[config.mk]
export PLATFORM = asap7
export DESIGN_NAME = hazard_ctrl
export DESIGN_NICKNAME = d
export VERILOG_FILES = /design/src/rtl/hazard_ctrl.sv
export SDC_FILE = /design/constraint.sdc
export NUM_CORES = 1
export LEC_CHECK = 0
export BUFFER_PORTS_ARGS = -buffer_cell BUFx4_ASAP7_75t_R
export CORE_ASPECT_RATIO = 0.8
export CORE_MARGIN = 2
export CORE_UTILIZATION = 39
export CORNER = BC
export DETAILED_ROUTE_END_ITERATION = 6
export GPL_ROUTABILITY_DRIVEN = 0
export GPL_TIMING_DRIVEN = 0
export SYNTH_ARGS = -nofsm -noshare
export SYNTH_HDL_FRONTEND = slang
export SYNTH_SLANG_ARGS = --single-unit
[constraint.sdc]
# times in ps, capacitances in fF
create_clock -name clk -period 250 [get_ports clk]
set_input_delay 12.5 -clock clk [delete_from_list [all_inputs] [get_ports clk]]
set_output_delay 12.5 -clock clk [all_outputs]
set_load 1 [all_outputs]
[src/rtl/hazard_ctrl.sv]
// rtl/hazard_ctrl.sv - pipeline hazard controller: stalls, flushes, forwarding, memory-wait sequencing
//
// Generates per-stage stall/flush controls and E-stage operand forwarding selects for a
// five-stage F/D/E/M/W core. Two states: RUN (normal hazard resolution) and MEM_WAIT
// (pipe frozen behind an outstanding data-memory access).
//
// Ports
//   clk, reset                      clock, synchronous active-high reset
//   ra1_d, ra2_d                    source registers of the instruction in D
//   ra1_e, ra2_e                    source registers of the instruction in E
//   wa_e, wa_m, wa_w                destination registers in E / M / W
//   reg_write_m, reg_write_w        qualified register-write enables in M / W
//   mem_to_reg_e                    instruction in E is a load
//   pc_src_d, pc_src_e, pc_src_m    instruction in D / E / M writes the PC
//   branch_taken_e                  qualified taken branch in E
//   mem_req_m, mem_ready_m          data-memory request / completion in M
//   stall_f, stall_d, stall_e, stall_m   hold the stage register
//   flush_d, flush_e, flush_w       load a bubble into the stage register
//   fwd_a_e, fwd_b_e                00 regfile, 01 result_w, 10 alu_result_m
//   mem_timeout                     sticky memory-wait timeout flag
//   stall_cnt, flush_cnt            saturating performance counters

module hazard_ctrl #(
    parameter int REG_BITS    = 4,
    parameter int PC_REG      = 15,
    parameter int MEM_TIMEOUT = 255,
    parameter int CNT_W       = 16
) (
    input  logic                clk,
    input  logic                reset,
    input  logic [REG_BITS-1:0] ra1_d,
    input  logic [REG_BITS-1:0] ra2_d,
    input  logic [REG_BITS-1:0] ra1_e,
    input  logic [REG_BITS-1:0] ra2_e,
    input  logic [REG_BITS-1:0] wa_e,
    input  logic [REG_BITS-1:0] wa_m,
    input  logic [REG_BITS-1:0] wa_w,
    input  logic                reg_write_m,
    input  logic                reg_write_w,
    input  logic                mem_to_reg_e,
    input  logic                pc_src_d,
    input  logic                pc_src_e,
    input  logic                pc_src_m,
    input  logic                branch_taken_e,
    input  logic                mem_req_m,
    input  logic                mem_ready_m,
    output logic                stall_f,
    output logic                stall_d,
    output logic                stall_e,
    output logic                stall_m,
    output logic                flush_d,
    output logic                flush_e,
    output logic                flush_w,
    output logic [1:0]          fwd_a_e,
    output logic [1:0]          fwd_b_e,
    output logic                mem_timeout,
    output logic [CNT_W-1:0]    stall_cnt,
    output logic [CNT_W-1:0]    flush_cnt
);

    localparam logic [REG_BITS-1:0] PC_IDX      = REG_BITS'(PC_REG);
    localparam logic [7:0]          TIMEOUT_VAL = 8'(MEM_TIMEOUT);
    localparam logic [1:0]          FWD_RF      = 2'b00;
    localparam logic [1:0]          FWD_W       = 2'b01;
    localparam logic [1:0]          FWD_M       = 2'b10;

    typedef enum logic [0:0] {
        RUN      = 1'b0,
        MEM_WAIT = 1'b1
    } state_t;

    state_t     state;
    state_t     state_next;
    logic [7:0] wait_cnt;
    logic [7:0] wait_cnt_next;
    logic       timeout_q;
    logic       hold;
    logic       load_use;
    logic       drain;

    assign load_use = mem_to_reg_e & ((wa_e == ra1_d) | (wa_e == ra2_d));
    assign drain    = pc_src_d | pc_src_e | pc_src_m;

    // Forwarding is independent of the FSM: M (younger result) wins over W, and the
    // PC register is never forwarded because its reads are synthesized as PC+8.
    always_comb begin
        fwd_a_e = FWD_RF;
        fwd_b_e = FWD_RF;
        if (!reset) begin
            if (reg_write_m && wa_m == ra1_e && ra1_e != PC_IDX) begin
                fwd_a_e = FWD_M;
            end else if (reg_write_w && wa_w == ra1_e && ra1_e != PC_IDX) begin
                fwd_a_e = FWD_W;
            end
            if (reg_write_m && wa_m == ra2_e && ra2_e != PC_IDX) begin
                fwd_b_e = FWD_M;
            end else if (reg_write_w && wa_w == ra2_e && ra2_e != PC_IDX) begin
                fwd_b_e = FWD_W;
            end
        end
    end

    // Next-state and stall/flush decode.
    always_comb begin
        stall_f       = 1'b0;
        stall_d       = 1'b0;
        stall_e       = 1'b0;
        stall_m       = 1'b0;
        flush_d       = 1'b0;
        flush_e       = 1'b0;
        flush_w       = 1'b0;
        state_next    = state;
        wait_cnt_next = wait_cnt;
        hold          = 1'b0;

        // In RUN a new un-ready access freezes the pipe; in MEM_WAIT the pipe stays
        // frozen until the memory reports ready, whatever mem_req_m does meanwhile.
        case (state)
            RUN:      hold = mem_req_m & ~mem_ready_m;
            MEM_WAIT: hold = ~mem_ready_m;
            default:  hold = 1'b0;
        endcase

        if (hold) begin
            stall_f       = 1'b1;
            stall_d       = 1'b1;
            stall_e       = 1'b1;
            stall_m       = 1'b1;
            flush_w       = 1'b1;
            state_next    = MEM_WAIT;
            wait_cnt_next = (wait_cnt == 8'hFF) ? wait_cnt : wait_cnt + 8'd1;
        end else begin
            state_next    = RUN;
            wait_cnt_next = 8'd0;
            // A taken branch squashes D and E, so any load-use or drain hazard carried
            // by those instructions disappears with them.
            if (branch_taken_e) begin
                flush_d = 1'b1;
                flush_e = 1'b1;
            end else begin
                if (load_use) begin
                    stall_f = 1'b1;
                    stall_d = 1'b1;
                    flush_e = 1'b1;
                end
                if (drain) begin
                    stall_f = 1'b1;
                    flush_d = 1'b1;
                end
            end
        end

        if (reset) begin
            stall_f       = 1'b0;
            stall_d       = 1'b0;
            stall_e       = 1'b0;
            stall_m       = 1'b0;
            flush_d       = 1'b1;
            flush_e       = 1'b1;
            flush_w       = 1'b1;
            state_next    = RUN;
            wait_cnt_next = 8'd0;
        end
    end

    always_ff @(posedge clk) begin
        if (reset) begin
            state    <= RUN;
            wait_cnt <= 8'd0;
        end else begin
            state    <= state_next;
            wait_cnt <= wait_cnt_next;
        end
    end

    // The flag latches at the edge where the wait count reaches the limit and then
    // holds until reset, so software can see that a wait ever ran too long.
    always_ff @(posedge clk) begin
        if (reset) begin
            timeout_q <= 1'b0;
        end else if (hold && wait_cnt_next == TIMEOUT_VAL) begin
            timeout_q <= 1'b1;
        end
    end

    assign mem_timeout = timeout_q;

    always_ff @(posedge clk) begin
        if (reset) begin
            stall_cnt <= '0;
            flush_cnt <= '0;
        end else begin
            if (stall_f && stall_cnt != {CNT_W{1'b1}}) begin
                stall_cnt <= stall_cnt + 1'b1;
            end
            if ((flush_d || flush_e) && flush_cnt != {CNT_W{1'b1}}) begin
                flush_cnt <= flush_cnt + 1'b1;
            end
        end
    end

endmodule

# Word level (Yosys, flattened, before mapping)
# Index checks and enable logic that the tools add are counted.
# totals
output_inout_bits	44
in_bits	39
elab_cells	67
reg_bits	42
# op_classes
muxes	28
addsub	3
eq_ne	12
n_bitwise	7
n_reduce_logical	12
# op_table
operator	count
16-bit by 1-bit adder with 16-bit output, second input constant	2
16-bit inequality test, second input constant	2
4-bit == test	6
8-bit two-way mux	3
1-bit two-way mux	20
8-bit == test, second input constant	2
1-bit logical AND	11
8-bit by 1-bit adder with 8-bit output, second input constant	1
2-bit two-way mux	4
4-bit inequality test, second input constant	2
1-bit bitwise OR	3
1-bit bitwise AND	2
1-bit NOT	2
1-bit case mux with 2 select lines	1
1-bit logical OR	1

# Longest topological paths before layout
# Gate-level depths: netlist of the first run.
# depth
ltp_word	9
depth_mapped	8
depth_no_buf	7

# Worst setup path after synthesis of the first run
# No wires, ideal clock.
# synth_timing
path_kind	register -> register
from	register stall_cnt[0]
to	register stall_cnt[4]
arrival_ps	224.8
setup_slack_ps	15.1
n_path_buf	0
setup_ps	10.1
stages_incl_launch_ff	7
path_cell_list	DFFHQNx1 OR5x1 OR3x2 OR5x1 OA211x2 OR2x2 OA211x2
# synth_via
elab_chain_cells	2
# synth_rtl
item	line	rtl
start: declaration	57	output logic [CNT_W-1:0] stall_cnt,
start signal: assignment	194	stall_cnt <= stall_cnt + 1'b1;
branches (longest 2 deep; another with 16-bit by 1-bit adder with 16-bit output)	-	
# Several ways; the timed one is not identified.
# A chain may end at the register's enable or synchronous reset.

# Worst setup path in the final report of the first run
# layout_timing
from	register stall_cnt[1]
to	register stall_cnt[10]
# Same word-level chain as after synthesis.

==> flow_summary.yaml, run 1 <==
timing:
  fmax_mhz: 4090
  slew_headroom_pct: 82.5
  period_share_pct: 97.7
  hold_viol: 0
  setup_viol: 0
  rsz0062_at_grt: "false"
  fin_skew_ps: 3.24
  fin_ws_ps: 5.73
  tightest_slew_ps: 55.9
  fin_tns_setup_ps: 0
  layout_min_cycle_time_ps: 244
  slew_viol_final: 0
place:
  place_ws_ps: 1.96
  dp_hpwl_microns: 730
  port_buffers: 82
status:
  status: "finished, final reports clean"
worst_setup_path:
  cp-end-kind: "register"
  start_kind: "register"
  arrival_ps: 283
  cp_data_required_time_ps: 288
  critPathKind: "reg2reg"
  path_max_fanout: 10
logic_synthesis:
  ys_ff_latch: 42
  syn_nets: 341
  synth_top_area_share_pct: 33.2
  synth_area_leaders: "DFFHQNx1 33%, XNOR2x2 10%, INVx1 5.5%, AND3x1 5.2%, AO21x1 5.2%"
  syn_avg_cell_area_sq_um: 0.122
  synth_top_area_cell: "DFFHQNx1"
  netlist_area_sq_um: 36.8
  yosysSeqAreaShare_pct: 33.2
  synth_cell_types: 30
  yosys-top-cells-count: "46 x INVx1, 42 x DFFHQNx1, 24 x XNOR2x2"
  synth_flop_cell: "DFFHQNx1"
  synthArstFlopShare_pct: 0
  yosys_warnings: 1
  yosysMostFrequentCell: "INVx1"
  syn_inst: 302
cells_and_area:
  num_antenna_cells: 0
  final_nets: 435
  syn2layout_area_growth_pct: 33.4
  drive_gt1_share_pct: 47.4
clocking:
  clock_sinks: 42
  cts_buffers: 5
  cts_buffer_depth: 2
  clkLatencyLatePin_ps: 44
  cts_tree: "built"
  htreeDepth: 2
  cts-root-buf: "BUFx4"
  path_clk_slew_ps: 22
routing:
  ant_nets: 0
  drc: 0
  drt_wl_total_microns: 881
  via_count: 2919
  viasPerCell: 6.36
  dr_wl_m3_microns: 366
  routed-wl-m4_microns: 89
  drt_iter0_drc: 72
  first_pass_iters: 3
  wl_m2_microns: 370
  wl_per_cell_microns: 1.92
global_route:
  grt_pass1_vias: 2807
  grt.total_usage_pct: 5.62
  grt_max_degree: 16
  grt-ovfl-total: 0
  grt_pass1_wl_mm: 1.40
floorplanning:
  initial_core_util_pct: 40.8
  die_width_microns: 14.9
  dieArea_sq_um: 189
  rows: 31
  die_h_microns: 12.7
  num_io_pins: 83
  coreArea_sq_um: 90.4
power:
  ir_drop_v: 0.00718
  power_density_nw_per_um2: 12900
  leakagePower_nw: 34.8
min_path:
  hp-class: "in2reg"
flow_run:
  max-cap-violations: 0
==> metal layers <==
metal	up-vias	track usage, %	part of all wire (%)
M5	0	2.25	6.2
M3	154	9.64	42
M2	1502	12.4	42
M4	60	3.40	10
M6	0	0	0
M7	-	0	0
M1	1203	-	-
==> through the flow <==
step / area, sq um / power [mW] / hold WS [ps] / util (%) / cells
2_1_floorplan: 36.8 / 0.337 / 26.9 / - / 302
3_3_place_gp: 47.0 / 0.383 / 43.1 / 52.0 / 446
3_5_place_dp: 47.0 / 0.384 / 42.9 / 52.0 / 446
4_1_cts: 48.9 / 0.636 / 11.4 / 54.1 / 456
5_1_grt: 49.1 / 0.650 / 11.8 / 54.4 / 459
6_report: 49.1 / 0.632 / 12.7 / 54.4 / 459
==> layout make-up <==
cell class,instances,area [sq um]
Clock buffer,7,1.39
Inverter,46,2.01
Fill cell,509,41.2
Tap cell,62,1.81
Timing Repair Buffer,87,8.78
Clock inverter,1,0.321
Buffer,12,0.889
Sequential cell,42,12.3
Multi-Input combinational cell,202,21.7
==> what timing repair did <==
item                                    4_1_cts  5_1_grt
endpoints found under the setup margin        0        4
resized for setup                             0        1
hold buffers                                  2        0
endpoints found under the hold margin         1        0
setup buffers                                 0        3
==> flip-flops by register name, indices dropped and copies added, names as in the netlist <==
register / flops
flush_cnt: 16
mem_timeout: 1
stall_cnt: 16
state: 1
wait_cnt: 8
==> path summary, 6_finish.rpt <==
| check | startpoint | end | cells past startpoint | slack (ps) |
|---|---|---|---|---|
| worst min register to register | flush_cnt[14] | flush_cnt[14] | 1 | 43 |
| worst min-delay path | mem_ready_m | wait_cnt[7] | 4 | 13 |
| worst max-delay path | stall_cnt[1] | stall_cnt[10] | 7 | 6 |
| worst max register to register | stall_cnt[1] | stall_cnt[10] | 7 | 6 |
==> layout by cell type (no fill, tap or decap), drive strengths merged, types with 2 or more instances in the layout <==
cell type,instances
OA21,17
OR3,12
AND3,22
OR4,4
AND5,2
OAI21,6
BUF,106
DFFHQN,42
AOI21,3
NAND2,15
XNOR2,24
XOR2,2
AND4,6
AOI211,3
INV,46
NOR2,20
OR2,9
OR5,4
OA211,16
AND2,9
AO21,22
NOR3,2
==> critical path, stage by stage (launching register included) <==
cell and delay (ps):
DFFHQNx1 48, OR5x1 39, OR3x2 32, OR5x1 42, OA21x2 21, BUFx3 22, NAND2x1 12, AND3x1 18
==> report_power, final <==
group | total (mW) | internal, mW | switching (mW) | leakage (nW)
clock | 0.256 | 0.158 | 0.0983 | 1.39
combinational | 0.114 | 0.0701 | 0.0439 | 26.5
sequential | 0.262 | 0.257 | 0.00481 | 6.95
==> logic make-up after synthesis <==
logic type | Yosys count | share of synthesized area (%)
AO/OA/AOI/OAI | 70 | 20.6
buffers and inverters | 58 | 7.87
flip-flops | 42 | 33.2
AND/OR/NAND/NOR | 106 | 26.9
XOR/XNOR | 26 | 11.3
(Power assumes the default switching activity.)
==> inputs of run 2 (changes only) <==
--- a/config.mk
+++ b/config.mk
@@ -13,6 +13,7 @@
 export DETAILED_ROUTE_END_ITERATION = 6
 export GPL_ROUTABILITY_DRIVEN = 0
 export GPL_TIMING_DRIVEN = 0
+export REMOVE_ABC_BUFFERS = 1
 export SYNTH_ARGS = -nofsm -noshare
 export SYNTH_HDL_FRONTEND = slang
 export SYNTH_SLANG_ARGS = --single-unit
==> constraint.sdc (replaced) <==
# times in ps, capacitances in fF
create_clock -name clk -period 250 [get_ports clk]
set_input_delay 37.5 -clock clk [delete_from_list [all_inputs] [get_ports clk]]
set_output_delay 37.5 -clock clk [all_outputs]
set_load 1 [all_outputs]
==> run 2 against run 1 <==
Sequential cell count unchanged. Global-route usage decreased by 0.34 points. Setup slack improved by 0.59 ps. Power decreased by 18%. Clock power decreased by 41%. Register-to-register slack about the same. Routed wire length decreased by 6.5%. Critical path type unchanged. Largest cell class unchanged.
==> flow_summary.yaml, run 2 (synthesis results as in run 1) <==
floorplanning:
  rows: 31
  dieArea_sq_um: 189
  coreArea_sq_um: 90.4
  die_width_microns: 14.9
  initial_core_util_pct: 40.8
  die_h_microns: 12.7
  num_io_pins: 83
worst_setup_path:
  cp_data_required_time_ps: 292
  critPathKind: "reg2reg"
  rrSetupSlack_ps: 6
  crit_path_start: "stall_cnt[0]"
  r2r-end: "stall_cnt[4]"
  arrival_ps: 285
  path_max_fanout: 5
  r2r_start: "stall_cnt[0]"
  cp-end-kind: "register"
  start_kind: "register"
  cp-endpoint: "stall_cnt[4]"
  reg2regPathDepth: 6
routing:
  drc: 0
  drt_iter0_drc: 31
  first_pass_iters: 3
  via_count: 2762
  viasPerCell: 6.25
  ant_nets: 0
  wl_per_cell_microns: 1.86
  drt_wl_total_microns: 824
timing:
  setup_viol: 0
  period_share_pct: 97.5
  tightest_slew_ps: 89.9
  slew_headroom_pct: 71.9
  fmax_mhz: 4100
  layout_min_cycle_time_ps: 244
  rsz0062_at_grt: "false"
  fin_ws_ps: 6.32
  fin_skew_ps: 2.82
  slew_viol_final: 0
  hold_viol: 0
cells_and_area:
  drive_gt1_share_pct: 45.3
  fin_cells: 442
  nFillCells: 516
  largestRegisters: "flush_cnt x16, stall_cnt x16, wait_cnt x8"
  layout_commonest_cell: "BUFx4"
  final_nets: 418
  num_antenna_cells: 0
  final_cell_mix: "87 x BUFx4, 44 x INVx1, 42 x DFFHQNx1"
  register_area_sq_um: 12.2
  multi_input_area_sq_um: 21.7
  syn2layout_area_growth_pct: 27.4
clocking:
  cts_buffer_depth: 2
  hold_buffers: 0
  htreeDepth: 2
  clkLatencyLatePin_ps: 43
  cts_buffers: 5
  cts_tree: "built"
  cts_setup_buffers: 0
  cts-root-buf: "BUFx4"
  path_clk_slew_ps: 20
  clock_sinks: 42
power:
  leakagePower_nw: 32.8
  ir_drop_v: 0.00492
  power_density_nw_per_um2: 11100
global_route:
  grt_pass1_wl_mm: 1.32
  grt-ovfl-total: 0
  grt_max_degree: 33
  grt_pass1_vias: 2762
  grt.total_usage_pct: 5.28
status:
  status: "finished, final reports clean"
place:
  port_buffers: 82
  place_ws_ps: -15.9
  dp.cells: 434
  dp_hpwl_microns: 673
flow_run:
  max-cap-violations: 0
min_path:
  hp-class: "in2reg"
  min_path_cells: 2
==> run 2: cell count changes in the layout (fill, tap and decap cells not counted), moves of 2 or more <==
| cell | previous run | this run |
|---|---|---|
| BUFx24 | 2 | 0 |
| INVx3 | 0 | 3 |
| BUFx3 | 4 | 0 |
| BUFx2 | 13 | 0 |
| INVx1 | 46 | 44 |
==> run 2: worst min path at each step <==
stage                  startpoint             to  slack (ps)
floorplan                   reset  flush_cnt[14]          33
global placement    flush_cnt[14]  flush_cnt[14]          43
detailed placement  flush_cnt[14]  flush_cnt[14]          43
CTS                         reset   stall_cnt[6]          13
global route                reset   stall_cnt[6]          14
finish                      reset   stall_cnt[8]          13
==> run 2: cell type report <==
class	count	area share, %
multi-input combinational	202	46.2
sequential	42	26.1
timing repair buffer	82	17.8
inverter	46	4.38
tap	62	3.85
clock buffer	5	1.09
clock inverter	3	0.528
==> run 2: worst max-delay path, stage by stage (launching register included) <==
cell      delay (ps)
DFFHQNx1          51
OR5x1             37
OR3x2             32
OR5x1             42
OA211x2           36
OR2x2             18
OA211x2           25
==> run 2: what timing repair did <==
action	CTS	global route
gates resized for setup	2	1
gates cloned	0	0
setup endpoints to repair	3	1
==> run 2: metal layers <==
| layer | global-route usage, % | up-vias | wire (microns) |
|---|---|---|---|
| M1 | - | 1169 | - |
| M2 | 11.0 | 1406 | 338 |
| M3 | 9.51 | 136 | 351 |
| M4 | 3.44 | 51 | 84 |
| M5 | 2.02 | 0 | 50 |
| M6 | 0 | 0 | 0 |
| M7 | 0 | - | 0 |
==> run 2: per-stage QoR <==
stage	instance area (sq um)	total power [mW]	hold slack (ps)	TNS [ps]	utilization [%]
floorplan	36.0	0.332	32.8	0	-
global placement	46.1	0.379	42.9	-31.6	51.0
finish	46.9	0.519	13.4	0	51.9
global route	46.9	0.533	14.0	0	51.9
CTS	46.9	0.522	13.4	0	51.9
detailed placement	46.1	0.379	42.7	-31.9	51.0
==> run 2: where the power goes <==
group	internal, mW	total, mW	switching (mW)
logic	0.0646	0.106	0.0412
registers	0.257	0.262	0.00515
clock network	0.0559	0.151	0.0952
==> inputs of run 3 (changes only) <==
--- a/config.mk
+++ b/config.mk
@@ -8,11 +8,12 @@
 export BUFFER_PORTS_ARGS = -buffer_cell BUFx4_ASAP7_75t_R
 export CORE_ASPECT_RATIO = 0.8
 export CORE_MARGIN = 2
-export CORE_UTILIZATION = 39
+export CORE_UTILIZATION = 53
 export CORNER = BC
 export DETAILED_ROUTE_END_ITERATION = 6
 export GPL_ROUTABILITY_DRIVEN = 0
 export GPL_TIMING_DRIVEN = 0
+export PLACE_DENSITY = 0.82
 export REMOVE_ABC_BUFFERS = 1
 export SYNTH_ARGS = -nofsm -noshare
 export SYNTH_HDL_FRONTEND = slang
==> run 3 against run 2 <==
Non-clock buffer count unchanged. Count of clock-buffer cells in the layout rose by 3. Maximum frequency shrank 0.54%. Clock power is 36% higher. Critical endpoint is now stall_cnt[0]. Sequential cell count stayed put. Global-route usage up 0.94 points. Highest routed layer unchanged.
==> flow_summary.yaml, run 3 (synthesis results as in run 1) <==
routing:
  drc: 0
  drt_iter0_drc: 70
  viasPerCell: 6.43
  via_count: 2790
  first_pass_iters: 3
  ant_nets: 0
  drt_wl_total_microns: 797
  wl_per_cell_microns: 1.84
clocking:
  cts_setup_buffers: 0
  cts_buffer_depth: 2
  hold_buffers: 0
  htreeDepth: 2
  clock_sinks: 42
  cts_buffers: 5
  cts-root-buf: "BUFx2"
  cts_tree: "built"
  clkLatencyLatePin_ps: 40
  path_clk_slew_ps: 28
place:
  dp_hpwl_microns: 658
  port_buffers: 82
worst_setup_path:
  start_kind: "register"
  cp_data_required_time_ps: 283
  cp-end-kind: "register"
  slowest_delay_ps: 49
  arrival_ps: 278
  cp_cell_sequence: "OR5x1 > OR3x2 > OR5x1 > OA21x2 > XNOR2x2 > AND2x2"
  cp_slowest_cell: "DFFHQNx1"
  crit_top_cell: "OR5x1"
  path_max_fanout: 13
  critPathKind: "reg2reg"
cells_and_area:
  layout_commonest_cell: "BUFx4"
  syn2layout_area_growth_pct: 27.8
  final_cell_mix: "82 x BUFx4, 44 x INVx1, 42 x DFFHQNx1"
  multi_input_area_sq_um: 21.7
  num_antenna_cells: 0
  final_nets: 418
  nFillCells: 400
  largestRegisters: "flush_cnt x16, stall_cnt x16, wait_cnt x8"
  drive_gt1_share_pct: 45.3
  post-route-util_pct: 70.0
  register_area_sq_um: 12.2
timing:
  layout_min_cycle_time_ps: 245
  setup_viol: 0
  tightest_slew_ps: 90.6
  fin_tns_setup_ps: 0
  slew_viol_final: 0
  slew_headroom_pct: 71.7
  rsz0062_at_grt: "false"
  fmax_mhz: 4080
  period_share_pct: 98.0
  fin_skew_ps: 3.85
  hold_viol: 0
global_route:
  grt.total_usage_pct: 6.22
  grt_pass1_wl_mm: 1.27
  grt_max_degree: 33
  grt_pass1_vias: 2671
  grt-ovfl-total: 0
floorplanning:
  initial_core_util_pct: 54.7
  die_h_microns: 11.5
  rows: 27
  dieArea_sq_um: 153
  die_width_microns: 13.3
  num_io_pins: 83
  coreArea_sq_um: 67.3
power:
  leakagePower_nw: 33.2
  power_density_nw_per_um2: 12200
  ir_drop_v: 0.00443
status:
  status: "finished, final reports clean"
flow_run:
  max-cap-violations: 0
min_path:
  hp-class: "in2reg"
## run 3: critical path, delay by kind of cell, from the launching register on
family | cells | cell delay (ps)
AOI/OAI and AO/OA | 1 | 30
xor gates and xnor gates | 1 | 27
DFF | 1 | 49
and+or+nand+nor | 4 | 127
## run 3: metal layers
metal / vias up / wire, microns / global-route usage [%] / part of all wire [%]
M1: 1169 / - / - / -
M2: 1413 / 294 / 12.9 / 37
M3: 155 / 336 / 11.0 / 42
M4: 53 / 101 / 3.66 / 13
M5: 0 / 65 / 3.23 / 8.2
M6: 0 / 0 / 0 / 0
M7: - / 0 / 0 / 0
## run 3: repair_timing
| item | CTS | global route |
|---|---|---|
| hold endpoints to repair | 0 | 0 |
| endpoints found under the setup margin | 3 | 1 |
| gates resized for setup | 2 | 1 |
## run 3: worst paths after layout
kind              cells after the start             to          start  slack [ps]
setup / recovery                      6   stall_cnt[0]   stall_cnt[3]           5
hold / removal                        2  flush_cnt[14]          reset          17
setup reg to reg                      6   stall_cnt[0]   stall_cnt[3]           5
hold reg to reg                       1  flush_cnt[14]  flush_cnt[14]          44
## run 3: area by class of cell
class | count | share of cell area (%)
clock buffers | 8 | 2.45
inverters | 46 | 4.37
multi-input cells | 202 | 46.1
flip-flops and latches | 42 | 26.0
well taps | 54 | 3.34
repair buffers | 82 | 17.8
## run 3: report_power, final
| group | leakage, nW | total (mW) | internal, mW | switching (mW) |
|---|---|---|---|---|
| combinational | 25.3 | 0.106 | 0.0646 | 0.0413 |
| clock | 0.989 | 0.205 | 0.117 | 0.0878 |
| sequential | 6.91 | 0.263 | 0.257 | 0.00530 |
| total | 33.2 | 0.573 | 0.439 | 0.134 |
## run 3: stage by stage
| stage | power [mW] | hold WS (ps) | cell area (sq um) | worst slack (ps) | instances |
|---|---|---|---|---|---|
| 6_report | 0.573 | 16.9 | 47.1 | 4.99 | 434 |
| 5_1_grt | 0.587 | 14.6 | 47.1 | 0.605 | 434 |
| 4_1_cts | 0.575 | 15.3 | 47.1 | 6.26 | 434 |
| 3_5_place_dp | 0.379 | 43.6 | 45.9 | -11.8 | 426 |
| 3_3_place_gp | 0.378 | 42.7 | 45.9 | -13.4 | 426 |
| 2_1_floorplan | 0.332 | 32.8 | 36.0 | 13.9 | 290 |
